### src/rtl/utils_lifo_pkg.sv
// Shared types and helpers for the checkpointed LIFO.
package utils_lifo_pkg;

    typedef enum logic [1:0] {
        LIFO_NONE,
        LIFO_PUSH,
        LIFO_POP,
        LIFO_REPLACE
    } lifo_op_e;

    // Width of an index into n items, never narrower than one bit.
    function automatic int id_width(input int n);
        return (n <= 2) ? 1 : $clog2(n);
    endfunction

endpackage

### src/rtl/utils_lifo_ckpt_bank.sv
// Snapshot register file: one synchronous write port, one combinational read port.
module utils_lifo_ckpt_bank #(
    parameter int SNAP_W   = 8,
    parameter int NUM_CKPT = 4,
    parameter int ID_W     = 2
) (
    input  logic              clk_i,
    input  logic              rst_n_i,
    input  logic              wr_en_i,
    input  logic [ID_W-1:0]   wr_id_i,
    input  logic [SNAP_W-1:0] wr_data_i,
    input  logic [ID_W-1:0]   rd_id_i,
    output logic [SNAP_W-1:0] rd_data_o
);

    logic [SNAP_W-1:0] slot_q [NUM_CKPT];

    always_ff @(posedge clk_i or negedge rst_n_i) begin
        if (!rst_n_i) begin
            for (int i = 0; i < NUM_CKPT; i++) slot_q[i] <= '0;
        end else if (wr_en_i && (int'(wr_id_i) < NUM_CKPT)) begin
            slot_q[wr_id_i] <= wr_data_i;
        end
    end

    // Reading the register array gives the pre-write contents on a same-slot save.
    always_comb begin
        rd_data_o = '0;
        if (int'(rd_id_i) < NUM_CKPT) rd_data_o = slot_q[rd_id_i];
    end

endmodule

### src/rtl/utils_lifo_ckpt.sv
// LIFO with same-cycle push/pop/replace and single-cycle checkpoint restore.
module utils_lifo_ckpt
    import utils_lifo_pkg::*;
#(
    parameter int WIDTH     = 32,
    parameter int DEPTH     = 16,
    parameter bit OVERWRITE = 1'b1,
    parameter int NUM_CKPT  = 4
) (
    input  logic                          clk_i,
    input  logic                          rst_n_i,
    input  logic                          flush_i,
    input  logic                          push_i,
    input  logic [WIDTH-1:0]              push_data_i,
    input  logic                          pop_i,
    output logic [WIDTH-1:0]              top_data_o,
    output logic                          top_valid_o,
    output logic [$clog2(DEPTH+1)-1:0]    count_o,
    output logic                          full_o,
    output logic                          empty_o,
    output logic                          overflow_o,
    output logic                          underflow_o,
    input  logic                          ckpt_save_i,
    input  logic [id_width(NUM_CKPT)-1:0] ckpt_save_id_i,
    input  logic                          ckpt_restore_i,
    input  logic [id_width(NUM_CKPT)-1:0] ckpt_restore_id_i
);

    localparam int PTR_W = $clog2(DEPTH);
    localparam int CNT_W = $clog2(DEPTH + 1);
    localparam int ID_W  = id_width(NUM_CKPT);
    localparam logic [PTR_W-1:0] PTR_ONE  = PTR_W'(1);
    localparam logic [CNT_W-1:0] CNT_ONE  = CNT_W'(1);
    localparam logic [CNT_W-1:0] CNT_FULL = CNT_W'(DEPTH);

    typedef struct packed {
        logic [PTR_W-1:0] ptr;
        logic [CNT_W-1:0] cnt;
        logic [WIDTH-1:0] top;
    } snap_t;

    logic [WIDTH-1:0] mem_q [DEPTH];
    logic [PTR_W-1:0] ptr_q, ptr_d, ptr_m1;
    logic [CNT_W-1:0] cnt_q, cnt_d;
    logic             ovf_q, ovf_d, unf_q, unf_d;
    logic             mem_we;
    logic [PTR_W-1:0] mem_waddr;
    logic [WIDTH-1:0] mem_wdata;
    logic             is_full, is_empty;
    lifo_op_e         op;
    snap_t            save_snap, rest_snap;

    assign ptr_m1    = ptr_q - PTR_ONE;
    assign is_full   = (cnt_q == CNT_FULL);
    assign is_empty  = (cnt_q == '0);
    assign save_snap = '{ptr: ptr_q, cnt: cnt_q, top: mem_q[ptr_m1]};

    utils_lifo_ckpt_bank #(
        .SNAP_W  ($bits(snap_t)),
        .NUM_CKPT(NUM_CKPT),
        .ID_W    (ID_W)
    ) u_bank (
        .clk_i    (clk_i),
        .rst_n_i  (rst_n_i),
        .wr_en_i  (ckpt_save_i),
        .wr_id_i  (ckpt_save_id_i),
        .wr_data_i(save_snap),
        .rd_id_i  (ckpt_restore_id_i),
        .rd_data_o(rest_snap)
    );

    // push_i/pop_i are one-cycle requests with no backpressure: the stack always
    // consumes them, and refusal shows up only as an overflow/underflow pulse.
    always_comb begin
        op = LIFO_NONE;
        if (push_i && pop_i) op = LIFO_REPLACE;
        else if (push_i)     op = LIFO_PUSH;
        else if (pop_i)      op = LIFO_POP;
    end

    always_comb begin
        ptr_d     = ptr_q;
        cnt_d     = cnt_q;
        ovf_d     = 1'b0;
        unf_d     = 1'b0;
        mem_we    = 1'b0;
        mem_waddr = ptr_q;
        mem_wdata = push_data_i;
        if (flush_i) begin
            ptr_d = '0;
            cnt_d = '0;
        end else if (ckpt_restore_i) begin
            // Re-write the saved top in case a later push clobbered it.
            ptr_d     = rest_snap.ptr;
            cnt_d     = rest_snap.cnt;
            mem_we    = (rest_snap.cnt != '0);
            mem_waddr = rest_snap.ptr - PTR_ONE;
            mem_wdata = rest_snap.top;
        end else begin
            case (op)
                LIFO_PUSH: begin
                    ovf_d = is_full;
                    if (!is_full || OVERWRITE) begin
                        mem_we = 1'b1;
                        ptr_d  = ptr_q + PTR_ONE;
                    end
                    if (!is_full) cnt_d = cnt_q + CNT_ONE;
                end
                LIFO_POP: begin
                    unf_d = is_empty;
                    if (!is_empty) begin
                        ptr_d = ptr_m1;
                        cnt_d = cnt_q - CNT_ONE;
                    end
                end
                LIFO_REPLACE: begin
                    mem_we = 1'b1;
                    if (is_empty) begin
                        unf_d = 1'b1;
                        ptr_d = ptr_q + PTR_ONE;
                        cnt_d = cnt_q + CNT_ONE;
                    end else begin
                        mem_waddr = ptr_m1;
                    end
                end
                default: ;
            endcase
        end
    end

    always_ff @(posedge clk_i or negedge rst_n_i) begin
        if (!rst_n_i) begin
            for (int i = 0; i < DEPTH; i++) mem_q[i] <= '0;
            ptr_q <= '0;
            cnt_q <= '0;
            ovf_q <= 1'b0;
            unf_q <= 1'b0;
        end else begin
            ptr_q <= ptr_d;
            cnt_q <= cnt_d;
            ovf_q <= ovf_d;
            unf_q <= unf_d;
            if (mem_we) mem_q[mem_waddr] <= mem_wdata;
        end
    end

    assign top_data_o  = mem_q[ptr_m1];
    assign top_valid_o = !is_empty;
    assign count_o     = cnt_q;
    assign full_o      = is_full;
    assign empty_o     = is_empty;
    assign overflow_o  = ovf_q;
    assign underflow_o = unf_q;

endmodule

### config.mk
export PLATFORM = asap7
export DESIGN_NAME = utils_lifo_ckpt
export DESIGN_NICKNAME = d
export VERILOG_FILES = /design/src/rtl/utils_lifo_pkg.sv /design/src/rtl/utils_lifo_ckpt_bank.sv /design/src/rtl/utils_lifo_ckpt.sv
export SDC_FILE = /design/constraint.sdc
export NUM_CORES = 1
export LEC_CHECK = 0
export BUFFER_PORTS_ARGS = -buffer_cell BUFx2_ASAP7_75t_R
export CORE_ASPECT_RATIO = 0.7
export CORE_MARGIN = 1
export CORE_UTILIZATION = 50
export CORNER = TC
export CTS_CLUSTER_DIAMETER = 5
export DETAILED_ROUTE_END_ITERATION = 8
export GPL_TIMING_DRIVEN = 0
export PLACE_DENSITY_LB_ADDON = 0.05
export REMOVE_ABC_BUFFERS = 1
export SETUP_SLACK_MARGIN = 15.0
export SYNTH_ARGS = -nofsm -noshare
export SYNTH_HDL_FRONTEND = slang
export SYNTH_HIERARCHICAL = 1
export SYNTH_MINIMUM_KEEP_SIZE = 0
export SYNTH_SLANG_ARGS = --single-unit
### constraint.sdc
# times in ps, capacitances in fF
create_clock -name clk_i -period 1200 [get_ports clk_i]
set_input_delay 300 -clock clk_i [delete_from_list [all_inputs] [get_ports clk_i]]
set_output_delay 300 -clock clk_i [all_outputs]
set_load 1 [all_outputs]
# Word level (Yosys, flattened, before mapping)
# Cells that the tools add are included.
# W data, S select, Z words.
[op_classes] addsub=5 magnitude_cmp=6 n_eq_ne=7 muxes=41 n_bitwise=4 reduce_logical=10
[ops] op="$bwmux W512" count=1
[ops] op="$bwmux W164" count=1
[ops] op="$mux W32" count=5
[ops] op="$bmux W32 S4" count=1
[ops] op="$demux W32 S4" count=1
[ops] op="$mux W41" count=3
[ops] op="$bmux W41 S2" count=1
[ops] op="$demux W41 S2" count=1
[ops] op="$mux W4" count=7
[ops] op="$mux W5" count=5
[ops] op="$pmux W5 S3" count=1
[ops] op="$ne A4 B4 Y1 const B" count=3
[ops] op="$pmux W4 S3" count=1
[ops] op="$ge A5 B5 Y1 const B" count=2
[ops] op="$not A4 Y5" count=2
[ops] op="$reduce_bool A5 Y1" count=2
[ops] op="$mux W1" count=9
[ops] op="$sub A4 B1 Y4 const B" count=2
[ops] op="$ge A3 B3 Y1 const B" count=2
[ops] op="$mux W2" count=3
[ops] op="$not A2 Y3" count=2
[ops] op="$add A5 B1 Y5 const B" count=1
[ops] op="$eq A5 B5 Y1 const B" count=1
[ops] op="$logic_not A5 Y1" count=1
[ops] op="other kinds (12)" count=15
[totals] ff_bits=687 in_bits=43

# Logic depth before layout (Yosys ltp)
# Gate-level depths: netlist of run 1.
[depth] word_depth=13 depth_mapped=14 mapped_depth_nobuf=9

# Modules after synthesis
# Netlist of run 1, hierarchy kept.
[modules_own_cells] module="utils_lifo_ckpt" n_inst=1 cells_each=2679 area_per_inst_um2=413.999 seq_area_each_um2=198.259
[modules_own_cells] module="utils_lifo_ckpt_bank" n_inst=1 cells_each=913 area_per_inst_um2=127.371 seq_area_each_um2=62.169

# Worst setup path after synthesis of run 1
# Ideal clock, no wire load.
[synth_timing] path_type="input-to-reg" start="in ckpt_restore_id_i[1]" end="reg mem_q[119] (netlist bit)" setup_ps=25.8 t_arrival_ps=674.0 required_time_ps=1174.2 setup_slack_ps=500.2 cell_stages=14 n_path_buf=5 cell_sequence="BUFx3 -> BUFx6f -> NAND2x1 -> OA211x2 -> AO21x1 -> OA21x2 -> OR4x1 -> OA31x2 -> OA211x2 -> BUFx3 -> BUFx3 -> BUFx3 -> AND3x1 -> AOI21x1"
[synth_rtl] element="from (decl)" line="utils_lifo_ckpt.sv:26" text="input logic [id_width(NUM_CKPT)-1:0] ckpt_restore_id_i"
[synth_rtl] element="to (signal, indexed assignment)" line="utils_lifo_ckpt.sv:143" text="if (mem_we) mem_q[mem_waddr] <= mem_wdata;"
[synth_rtl] element="to (decl)" line="utils_lifo_ckpt.sv:42" text="logic [WIDTH-1:0] mem_q [DEPTH];"

# Final worst setup path of run 1
[layout_timing] start="reg ptr_q[1]" end="out top_data_o[2]"
[layout_via] elab_chain_cells=5
[layout_lines] element="from (decl)" line="utils_lifo_ckpt.sv:43" text="logic [PTR_W-1:0] ptr_q, ptr_d, ptr_m1;"
[layout_lines] element="from (signal assigned)" line="utils_lifo_ckpt.sv:139" text="ptr_q <= ptr_d;"
[layout_lines] element="$sub A4 B1 Y4" line="utils_lifo_ckpt.sv:53" text="assign ptr_m1 = ptr_q - PTR_ONE;"
[layout_lines] element="$not A4 Y5 (not written as such)" line="utils_lifo_ckpt.sv:147" text="assign top_data_o = mem_q[ptr_m1];"
[layout_lines] element="$bmux W32 S4" line="utils_lifo_ckpt.sv:147"
[layout_lines] element="$mux W32 (not written as such) (2 in a row)" line="utils_lifo_ckpt.sv:147"
[layout_lines] element="to (decl)" line="utils_lifo_ckpt.sv:16" text="output logic [WIDTH-1:0] top_data_o,"
# No other way between the ends. The select of a mux whose other input is x is not followed.

==> results.json, run 1 <==
{
  "ys_top_cells_by_area": "DFFASRHQNx1 (48%), AOI21x1 (12%), AND3x1 (9.1%), AO21x1 (4.5%), BUFx2 (3.9%)",
  "die_h_um": 29.53,
  "hold_ws_ps": 55.68,
  "worstSetupStartpointType": "flip-flop",
  "drt_first_pass_iters": 4,
  "cts_tree": "built",
  "final.setup.worst_slack_ps": 178.9,
  "die_area_um2": 1220,
  "vias": 40760,
  "ir_drop_v": 0.001950,
  "max_cap_violations": 0,
  "critPathMaxStageDelay_ps": 101,
  "avgViaCountPerCell": 8.926,
  "cts_setup_buffers": 0,
  "start_util": 0.5057,
  "cts.path.max_buffers": 3,
  "die_x_um": 41.33,
  "fin_crit_sh": 0.8509,
  "critPathSlowestCell": "DFFASRHQNx1",
  "tightest_slew_ps": 287.5,
  "p_per_area_nw_per_um2": 5237,
  "synthTopCellsByCount": "DFFASRHQNx1 (687), AND3x1 (561), AOI21x1 (549)",
  "async_reset_ff_frac": 1.000,
  "fin_worst_skew_ps": 11.99,
  "drt-initial-drc-count": 1079,
  "crit_buf_inv": 4,
  "ant_nets": 0,
  "drt-total-wl_um": 15110,
  "post-place-ws_ps": 134.2,
  "crit_top_cell": "BUFx6f",
  "clock-sinks": 687,
  "cts_max_level": 3,
  "insertion_delay_ps": 108,
  "slew_headroom": 0.1017,
  "numCtsBuffers": 86,
  "synth-seq-cells": 687,
  "worstPathRequired_ps": 900,
  "final.setup.tns_ps": 0,
  "hold_violations": 0,
  "post_cts_resized": 0,
  "hp-class": "flip-flop to flip-flop",
  "path_clk_slew_ps": 13,
  "path_cells": "BUFx6f, BUFx6f, BUFx10, AND3x4, NOR2x1, OR2x2, OA211x2, AO21x1, BUFx2",
  "cts_hold_buf": 0,
  "dp_hpwl_um": 9989,
  "crit_fanout": 42,
  "p_leak_nw": 489.5,
  "drive_gt1_frac": 0.2240,
  "grt_max_degree": 89,
  "grt_pass1_wl_um": 21950,
  "area_growth_pct": 16.11,
  "first_global_vias": 34280,
  "outcome": "complete, no violations",
  "globalplace.congestion": 0.5555,
  "grt_use_total": 0.1461,
  "yosysUniqueCellTypes": 48,
  "syn_area_um2": 541.4,
  "wire_per_inst_um": 3.308,
  "synth.avg_cell_area_um2": 0.1507,
  "criticalPathCategory": "flip-flop to primary output",
  "netlist.area_leader.share": 0.4811,
  "crit_family": "simple AND/OR/NAND/NOR gates",
  "finalCriticalPeriod_ps": 1021,
  "drv_slew": 0,
  "max_freq_mhz": 979.3,
  "boundaryPins": 85,
  "ys.flop_type": "DFFASRHQNx1",
  "drc": 0,
  "yosysWarningCount": 33,
  "final-setup-viol-count": 0,
  "r2r_setup_slack_ps": 381,
  "num_rows": 101,
  "rsz0062_at_grt": "false",
  "synth_area_leader_cell": "DFFASRHQNx1",
  "root_buffer": "BUFx8",
  "yosysMostFrequentCell": "DFFASRHQNx1",
  "final_nets": 4287,
  "overflow": 0,
  "portBuffers": 84,
  "fp.coreArea_um2": 1071,
  "cp.arrival_ps": 721,
  "synthCells": 3592,
  "synth-seq-area-share": 0.4811,
  "power.total_w": 0.003292,
  "diodes": 0,
  "cp-end-kind": "primary output"
}
[sequential cells by signal, summed over array words and instances (netlist names)]
register	cells
ptr_q	4
mem_q	512
count_o	5
u_bank/slot_q	164
underflow_o	1
overflow_o	1
[power by group]
group | internal (W) | switching [W]
sequential | 0.00115 | 0.000223
combinational | 0.000505 | 0.000500
clock | 0.000560 | 0.000355
total | 0.00221 | 0.00108
[layout by cell type, fill, tap and decap left out, drive strengths merged, types with 5 or more instances in the layout]
master | netlist | routed
AND2 | 133 | 133
AND3 | 563 | 563
AND4 | 42 | 42
AO21 | 281 | 281
AO22 | 7 | 7
AO221 | 25 | 25
AO32 | 6 | 6
AOI21 | 549 | 549
BUF | 390 | 378
CKINVDC | 0 | 15
DFFASRHQN | 687 | 687
INV | 178 | 211
NAND2 | 130 | 130
NOR2 | 48 | 48
NOR3 | 5 | 5
OA21 | 160 | 160
OA211 | 102 | 102
OA22 | 26 | 26
OA222 | 71 | 71
OA33 | 11 | 11
OAI21 | 18 | 18
OR2 | 14 | 14
OR3 | 72 | 72
OR4 | 50 | 50
TIEHI | 2 | 687
XNOR2 | 6 | 6
[cells by family (layout without fill, tap and decap cells)]
kind of cell    after synthesis  count (layout)  synth area share
compound gates             1265            1265            0.2655
xor+xnor                      8               8          0.002397
fa+ha+maj                     2               2         0.0007541
buf+inv                     568             604           0.07441
flops                       687             687            0.4811
other cells                   2             687         0.0001616
simple gates               1060            1060            0.1757
[through the flow]
step / utilization / std cells / cell area [µm²]
2_1_floorplan: - / 3887 / 538.9
4_1_cts: 0.5871 / 4566 / 628.6
3_3_place_gp: 0.5160 / 4224 / 552.4
3_5_place_dp: 0.5506 / 4407 / 589.5
5_1_grt: 0.5871 / 4566 / 628.6
6_report: 0.5871 / 4566 / 628.6
[final cells by class]
type,count,area [µm²]
fill,5541,442.0
sequential,687,260.4
multi-input combinational,2335,240.6
timing repair buffer,267,43.14
clock buffer,111,30.68
tie,687,30.05
clock inverter,48,8.413
inverter,178,7.902
tap,253,7.377
[layer usage]
metal,wire length [µm],track usage,vias to the layer above
M7,0,0,-
M6,5,0,0
M5,303,0.02033,4
M4,1714,0.03100,266
M3,7525,0.3015,3163
M2,5555,0.3634,23890
M1,-,-,13430
[final timing paths]
kind	endpoint	startpoint	cells after the start
min reg2reg	mem_q[103]$_DFFE_PN0P_	mem_q[103]$_DFFE_PN0P_	1
max in group asynchronous	mem_q[62]$_DFFE_PN0P_	rst_n_i	4
min in group asynchronous	u_bank/slot_q[15]$_DFFE_PN0P_	rst_n_i	1
min	mem_q[103]$_DFFE_PN0P_	mem_q[103]$_DFFE_PN0P_	1
max	top_data_o[2]	ptr_q[1]$_DFFE_PN0P_	9
max reg2reg	mem_q[455]$_DFFE_PN0P_	ptr_q[1]$_DFFE_PN0P_	17
No activity file was read; power rests on OpenSTA's default activity.
==> run 2: changes to the inputs <==
- PLACE_DENSITY: not set -> 0.7
- PLACE_DENSITY_LB_ADDON: 0.05 -> not set
- REMOVE_ABC_BUFFERS: 1 -> not set
==> results.json, run 2 (synthesized netlist as in run 1, its figures left out) <==
{
  "crit_family": "buffers and inverters",
  "finalCriticalPeriod_ps": 905.0,
  "outcome": "complete, no violations",
  "crit_fanout": 10,
  "critPathMaxStageDelay_ps": 68,
  "final_cell_mix": "DFFASRHQNx1 (687), TIEHIx1 (687), AND3x1 (561)",
  "cts.path.max_buffers": 3,
  "fp.coreArea_um2": 1071,
  "hp-class": "flip-flop to flip-flop",
  "criticalPathCategory": "flip-flop to primary output",
  "rsz0062_at_grt": "false",
  "post_cts_resized": 0,
  "final_nets": 4493,
  "globalplace.congestion": 0.6821,
  "final-setup-viol-count": 0,
  "start_util": 0.5057,
  "multi_input_area_um2": 240.6,
  "drt_first_pass_iters": 6,
  "dp_hpwl_um": 13950,
  "die_h_um": 29.53,
  "largest_register_ffs": 512,
  "r2r_cells": 11,
  "critPathSlowestCell": "INVx1",
  "ir_drop_v": 0.001946,
  "r2r_setup_slack_ps": 662,
  "crit_buf_inv": 6,
  "p_leak_nw": 457.9,
  "first_global_vias": 35870,
  "vias": 44040,
  "final.setup.worst_slack_ps": 295.0,
  "numCtsBuffers": 83,
  "grt_max_degree": 101,
  "p_per_area_nw_per_um2": 5320,
  "path_cells": "BUFx3, BUFx2, INVx1, NAND2x1, BUFx2, BUFx2, OA222x2, AO21x1, OAI21x1, BUFx2",
  "path_clk_slew_ps": 13,
  "diodes": 0,
  "cp-end-kind": "primary output",
  "wire_per_inst_um": 3.832,
  "worst-path-stages": 10,
  "drc": 0,
  "drt-initial-drc-count": 1614,
  "drv_slew": 0,
  "worstPathRequired_ps": 900,
  "root_buffer": "BUFx8",
  "fillers": 5476,
  "max_cap_violations": 0,
  "overflow": 0,
  "post-place-ws_ps": 405.5,
  "post-route-util": 0.5851,
  "grt_use_total": 0.1756,
  "worstSetupStartpointType": "flip-flop",
  "num_rows": 101,
  "cts_tree": "built",
  "grt_pass1_wl_um": 25080,
  "die_x_um": 41.33,
  "cts_max_level": 3,
  "die_area_um2": 1220,
  "fin_worst_skew_ps": 14.13,
  "area_growth_pct": 15.70,
  "portBuffers": 78,
  "cts_setup_buffers": 0,
  "crit_top_cell": "BUFx2",
  "drt-total-wl_um": 18290,
  "top_register": "mem_q",
  "seqCellArea_um2": 260.4,
  "ant_nets": 0,
  "tightest_slew_ps": 251.0,
  "insertion_delay_ps": 112,
  "boundaryPins": 85,
  "fin_crit_sh": 0.7542,
  "slew_headroom": 0.2157,
  "cts_hold_buf": 0,
  "clock-sinks": 687,
  "avgViaCountPerCell": 9.229,
  "hold_violations": 0,
  "worst_hold_path.num_cells": 1,
  "cp.arrival_ps": 605,
  "max_freq_mhz": 1105,
  "drive_gt1_frac": 0.2587
}
==> run 2: path summary, 6_finish.rpt <==
| kind | from | endpoint |
|---|---|---|
| setup / recovery | ptr_q[0]$_DFFE_PN0P_ | top_data_o[19] |
| hold / removal | mem_q[240]$_DFFE_PN0P_ | mem_q[240]$_DFFE_PN0P_ |
| setup reg to reg | ptr_q[0]$_DFFE_PN0P_ | u_bank/slot_q[142]$_DFFE_PN0P_ |
| hold reg to reg | mem_q[240]$_DFFE_PN0P_ | mem_q[240]$_DFFE_PN0P_ |
| max in group asynchronous | rst_n_i | mem_q[269]$_DFFE_PN0P_ |
| min in group asynchronous | rst_n_i | u_bank/slot_q[77]$_DFFE_PN0P_ |
==> run 2: final cells by class <==
type                    instances  area share
flip-flops and latches        687      0.4158
repair buffers                 86     0.01483
clock inverters                52     0.01490
tie cells                     687     0.04797
multi-input cells            2335      0.3841
well taps                     253     0.01178
plain buffers                 390     0.05182
clock buffers                 104     0.04635
inverters                     178     0.01250
==> run 2: per-stage QoR <==
| step | instance area [µm²] | power (W) | setup TNS [ps] | hold slack, ps | std cells |
|---|---|---|---|---|---|
| floorplan | 571.3 | 0.002152 | 0 | 54.73 | 4277 |
| global placement | 584.4 | 0.002426 | -260293 | 55.86 | 4608 |
| detailed placement | 588.0 | 0.002419 | 0 | 56.67 | 4616 |
| CTS | 626.4 | 0.003299 | 0 | 56.31 | 4772 |
| global route | 626.4 | 0.003394 | 0 | 57.24 | 4772 |
| finish | 626.4 | 0.003332 | 0 | 55.82 | 4772 |
==> run 2: report_power, final <==
part | switching (W) | internal, W | total [W]
Sequential | 0.000231 | 0.00115 | 0.00138
Combinational | 0.000568 | 0.000488 | 0.00106
Clock | 0.000362 | 0.000535 | 0.000897
==> run 2: layer usage <==
layer | vias to the layer above | wire length [µm] | track usage
M5 | 66 | 381 | 0.02362
M7 | - | 0 | 0
M3 | 5270 | 7419 | 0.2924
M2 | 24430 | 5731 | 0.4331
M1 | 13840 | - | -
M6 | 0 | 113 | 0.003648
M4 | 434 | 4641 | 0.1287
==> run 3: changes to the inputs <==
- PLACE_DENSITY: 0.7 -> 0.73
- clock period: 1200 -> 740 ps (I/O delays scaled with it)
==> results.json, run 3 (synthesized netlist as in run 1, its figures left out) <==
{
  "outcome": "complete, no violations",
  "critPathSlowestCell": "BUFx2",
  "largest_register_ffs": 512,
  "drt-initial-drc-count": 1576,
  "clock-sinks": 687,
  "worst_hold_path.num_cells": 1,
  "r2r_end": "mem_q[342]$_DFFE_PN0P_",
  "crit_top_cell": "BUFx2",
  "ir_drop_v": 0.003499,
  "drive_gt1_frac": 0.2590,
  "final_cells": 4762,
  "root_buffer": "BUFx8",
  "globalplace.congestion": 0.6813,
  "max_cap_violations": 0,
  "r2r_start": "u_bank/slot_q[37]$_DFFE_PN0P_",
  "hold_start": "mem_q[235]$_DFFE_PN0P_",
  "vias": 43880,
  "fin_area_um2": 624.6,
  "r2r_setup_slack_ps": 248,
  "p_per_area_nw_per_um2": 8550,
  "criticalPathCategory": "flip-flop to primary output",
  "rsz0062_at_grt": "true",
  "path_cells": "BUFx3, BUFx3, NAND2x2, BUFx2, BUFx2, OA222x2, OA33x2, INVx1, BUFx2",
  "cts_tree": "built",
  "cts.path.max_buffers": 3,
  "avgViaCountPerCell": 9.214,
  "path_clk_slew_ps": 14,
  "place_inst": 4616,
  "ant_nets": 0,
  "num_rows": 101,
  "cp.arrival_ps": 538,
  "final-setup-viol-count": 0,
  "insertion_delay_ps": 116,
  "area_growth_pct": 15.38,
  "max_freq_mhz": 1384,
  "tightest_slew_ps": 209.2,
  "dp_hpwl_um": 13700,
  "overflow": 0,
  "grt_pass1_wl_um": 24660,
  "grt_max_degree": 99,
  "place_area_um2": 588.0,
  "diodes": 0,
  "finalCriticalPeriod_ps": 722.7,
  "hold_path_end": "mem_q[235]$_DFFE_PN0P_",
  "cp-end-kind": "primary output",
  "grt_use_total": 0.1716,
  "hp-class": "flip-flop to flip-flop",
  "slew_headroom": 0.3463,
  "crit_fanout": 10,
  "cts_max_level": 3,
  "p_leak_nw": 456.7,
  "drc": 0,
  "r2r_cells": 11,
  "final_nets": 4489,
  "die_area_um2": 1220,
  "fin_worst_skew_ps": 16.39,
  "portBuffers": 78,
  "drt_first_pass_iters": 5,
  "fp.coreArea_um2": 1071,
  "drv_slew": 0,
  "critPathMaxStageDelay_ps": 55,
  "hold_violations": 0,
  "drt-total-wl_um": 17880,
  "first_global_vias": 35820,
  "die_h_um": 29.53,
  "top_register": "mem_q",
  "start_util": 0.5057,
  "numCtsBuffers": 78,
  "boundaryPins": 85,
  "die_x_um": 41.33,
  "wire_per_inst_um": 3.754,
  "worstSetupStartpointType": "flip-flop",
  "final_cell_mix": "DFFASRHQNx1 (687), TIEHIx1 (687), AND3x1 (561)",
  "fin_crit_sh": 0.9766,
  "worstPathRequired_ps": 555
}
[run 3: cell count changes in the layout (fill, tap and decap cells not counted), sizes merged]
cell / before / now
CKINVDC: 18 / 15
INV: 212 / 216
BUF: 580 / 569
[run 3: layer usage]
layer,GRT usage,wire length [µm]
M2,0.4274,5324
M3,0.2858,7244
M4,0.1285,4818
M5,0.01799,341
M6,0,147
M7,0,0
[run 3: worst max path at each step]
stage | start | endpoint | slack (ps) | depth (start not counted)
after floorplan | ckpt_restore_id_i[1] | mem_q[119]$_DFFE_PN0P_ | 155 | 14
after global placement | rst_n_i | mem_q[367]$_DFFE_PN0P_ | -843 | 1
after detailed placement | ckpt_restore_id_i[1] | mem_q[350]$_DFFE_PN0P_ | 65 | 12
after CTS | ptr_q[1]$_DFFE_PN0P_ | top_data_o[9] | 17 | 10
after global routing | ptr_q[1]$_DFFE_PN0P_ | top_data_o[9] | 14 | 10
final | ptr_q[0]$_DFFE_PN0P_ | top_data_o[27] | 17 | 9
[run 3: cell type report]
| class | count | area, µm² |
|---|---|---|
| sequential | 687 | 260.4 |
| tie | 687 | 30.05 |
| clock inverter | 53 | 9.594 |
| inverter | 178 | 7.902 |
| multi-input combinational | 2335 | 240.9 |
| tap | 253 | 7.377 |
| clock buffer | 92 | 26.26 |
| timing repair buffer | 87 | 9.375 |
| buffer | 390 | 32.72 |
| fill | 5344 | 445.9 |
[run 3: where the power goes]
part | internal [W] | switching (W) | total [W]
Combinational | 0.000796 | 0.000916 | 0.00171
Sequential | 0.00186 | 0.000375 | 0.00224
Clock | 0.000804 | 0.000589 | 0.00139
Total | 0.00346 | 0.00188 | 0.00534
[run 3: timing repair]
action                                 CTS  global route
pin swaps                                1             0
hold buffers                             0             0
setup endpoints to repair               32            27
resized for setup                       17            12
setup buffers                            0             1
endpoints found under the hold margin    0             0
cloned                                   0             0
[run 3: critical path: cells and delay by family (launching register included)]
family,cells,cell delay (ps)
AND/OR/NAND/NOR,1,37
AO/OA/AOI/OAI,2,85
flip-flops,1,55
buffers and inverters,6,228
[run 3: through the flow]
step	util	setup TNS [ps]	total power [W]	hold WS, ps	setup WS, ps
6_report	0.5835	0	0.005341	55.53	17.35
5_1_grt	0.5835	0	0.005436	57.62	13.68
4_1_cts	0.5832	0	0.005283	56.14	16.62
3_5_place_dp	0.5492	0	0.003911	56.51	64.99
3_3_place_gp	0.5459	-490905	0.003921	56.03	-843.2
2_1_floorplan	-	0	0.003489	54.73	155.2
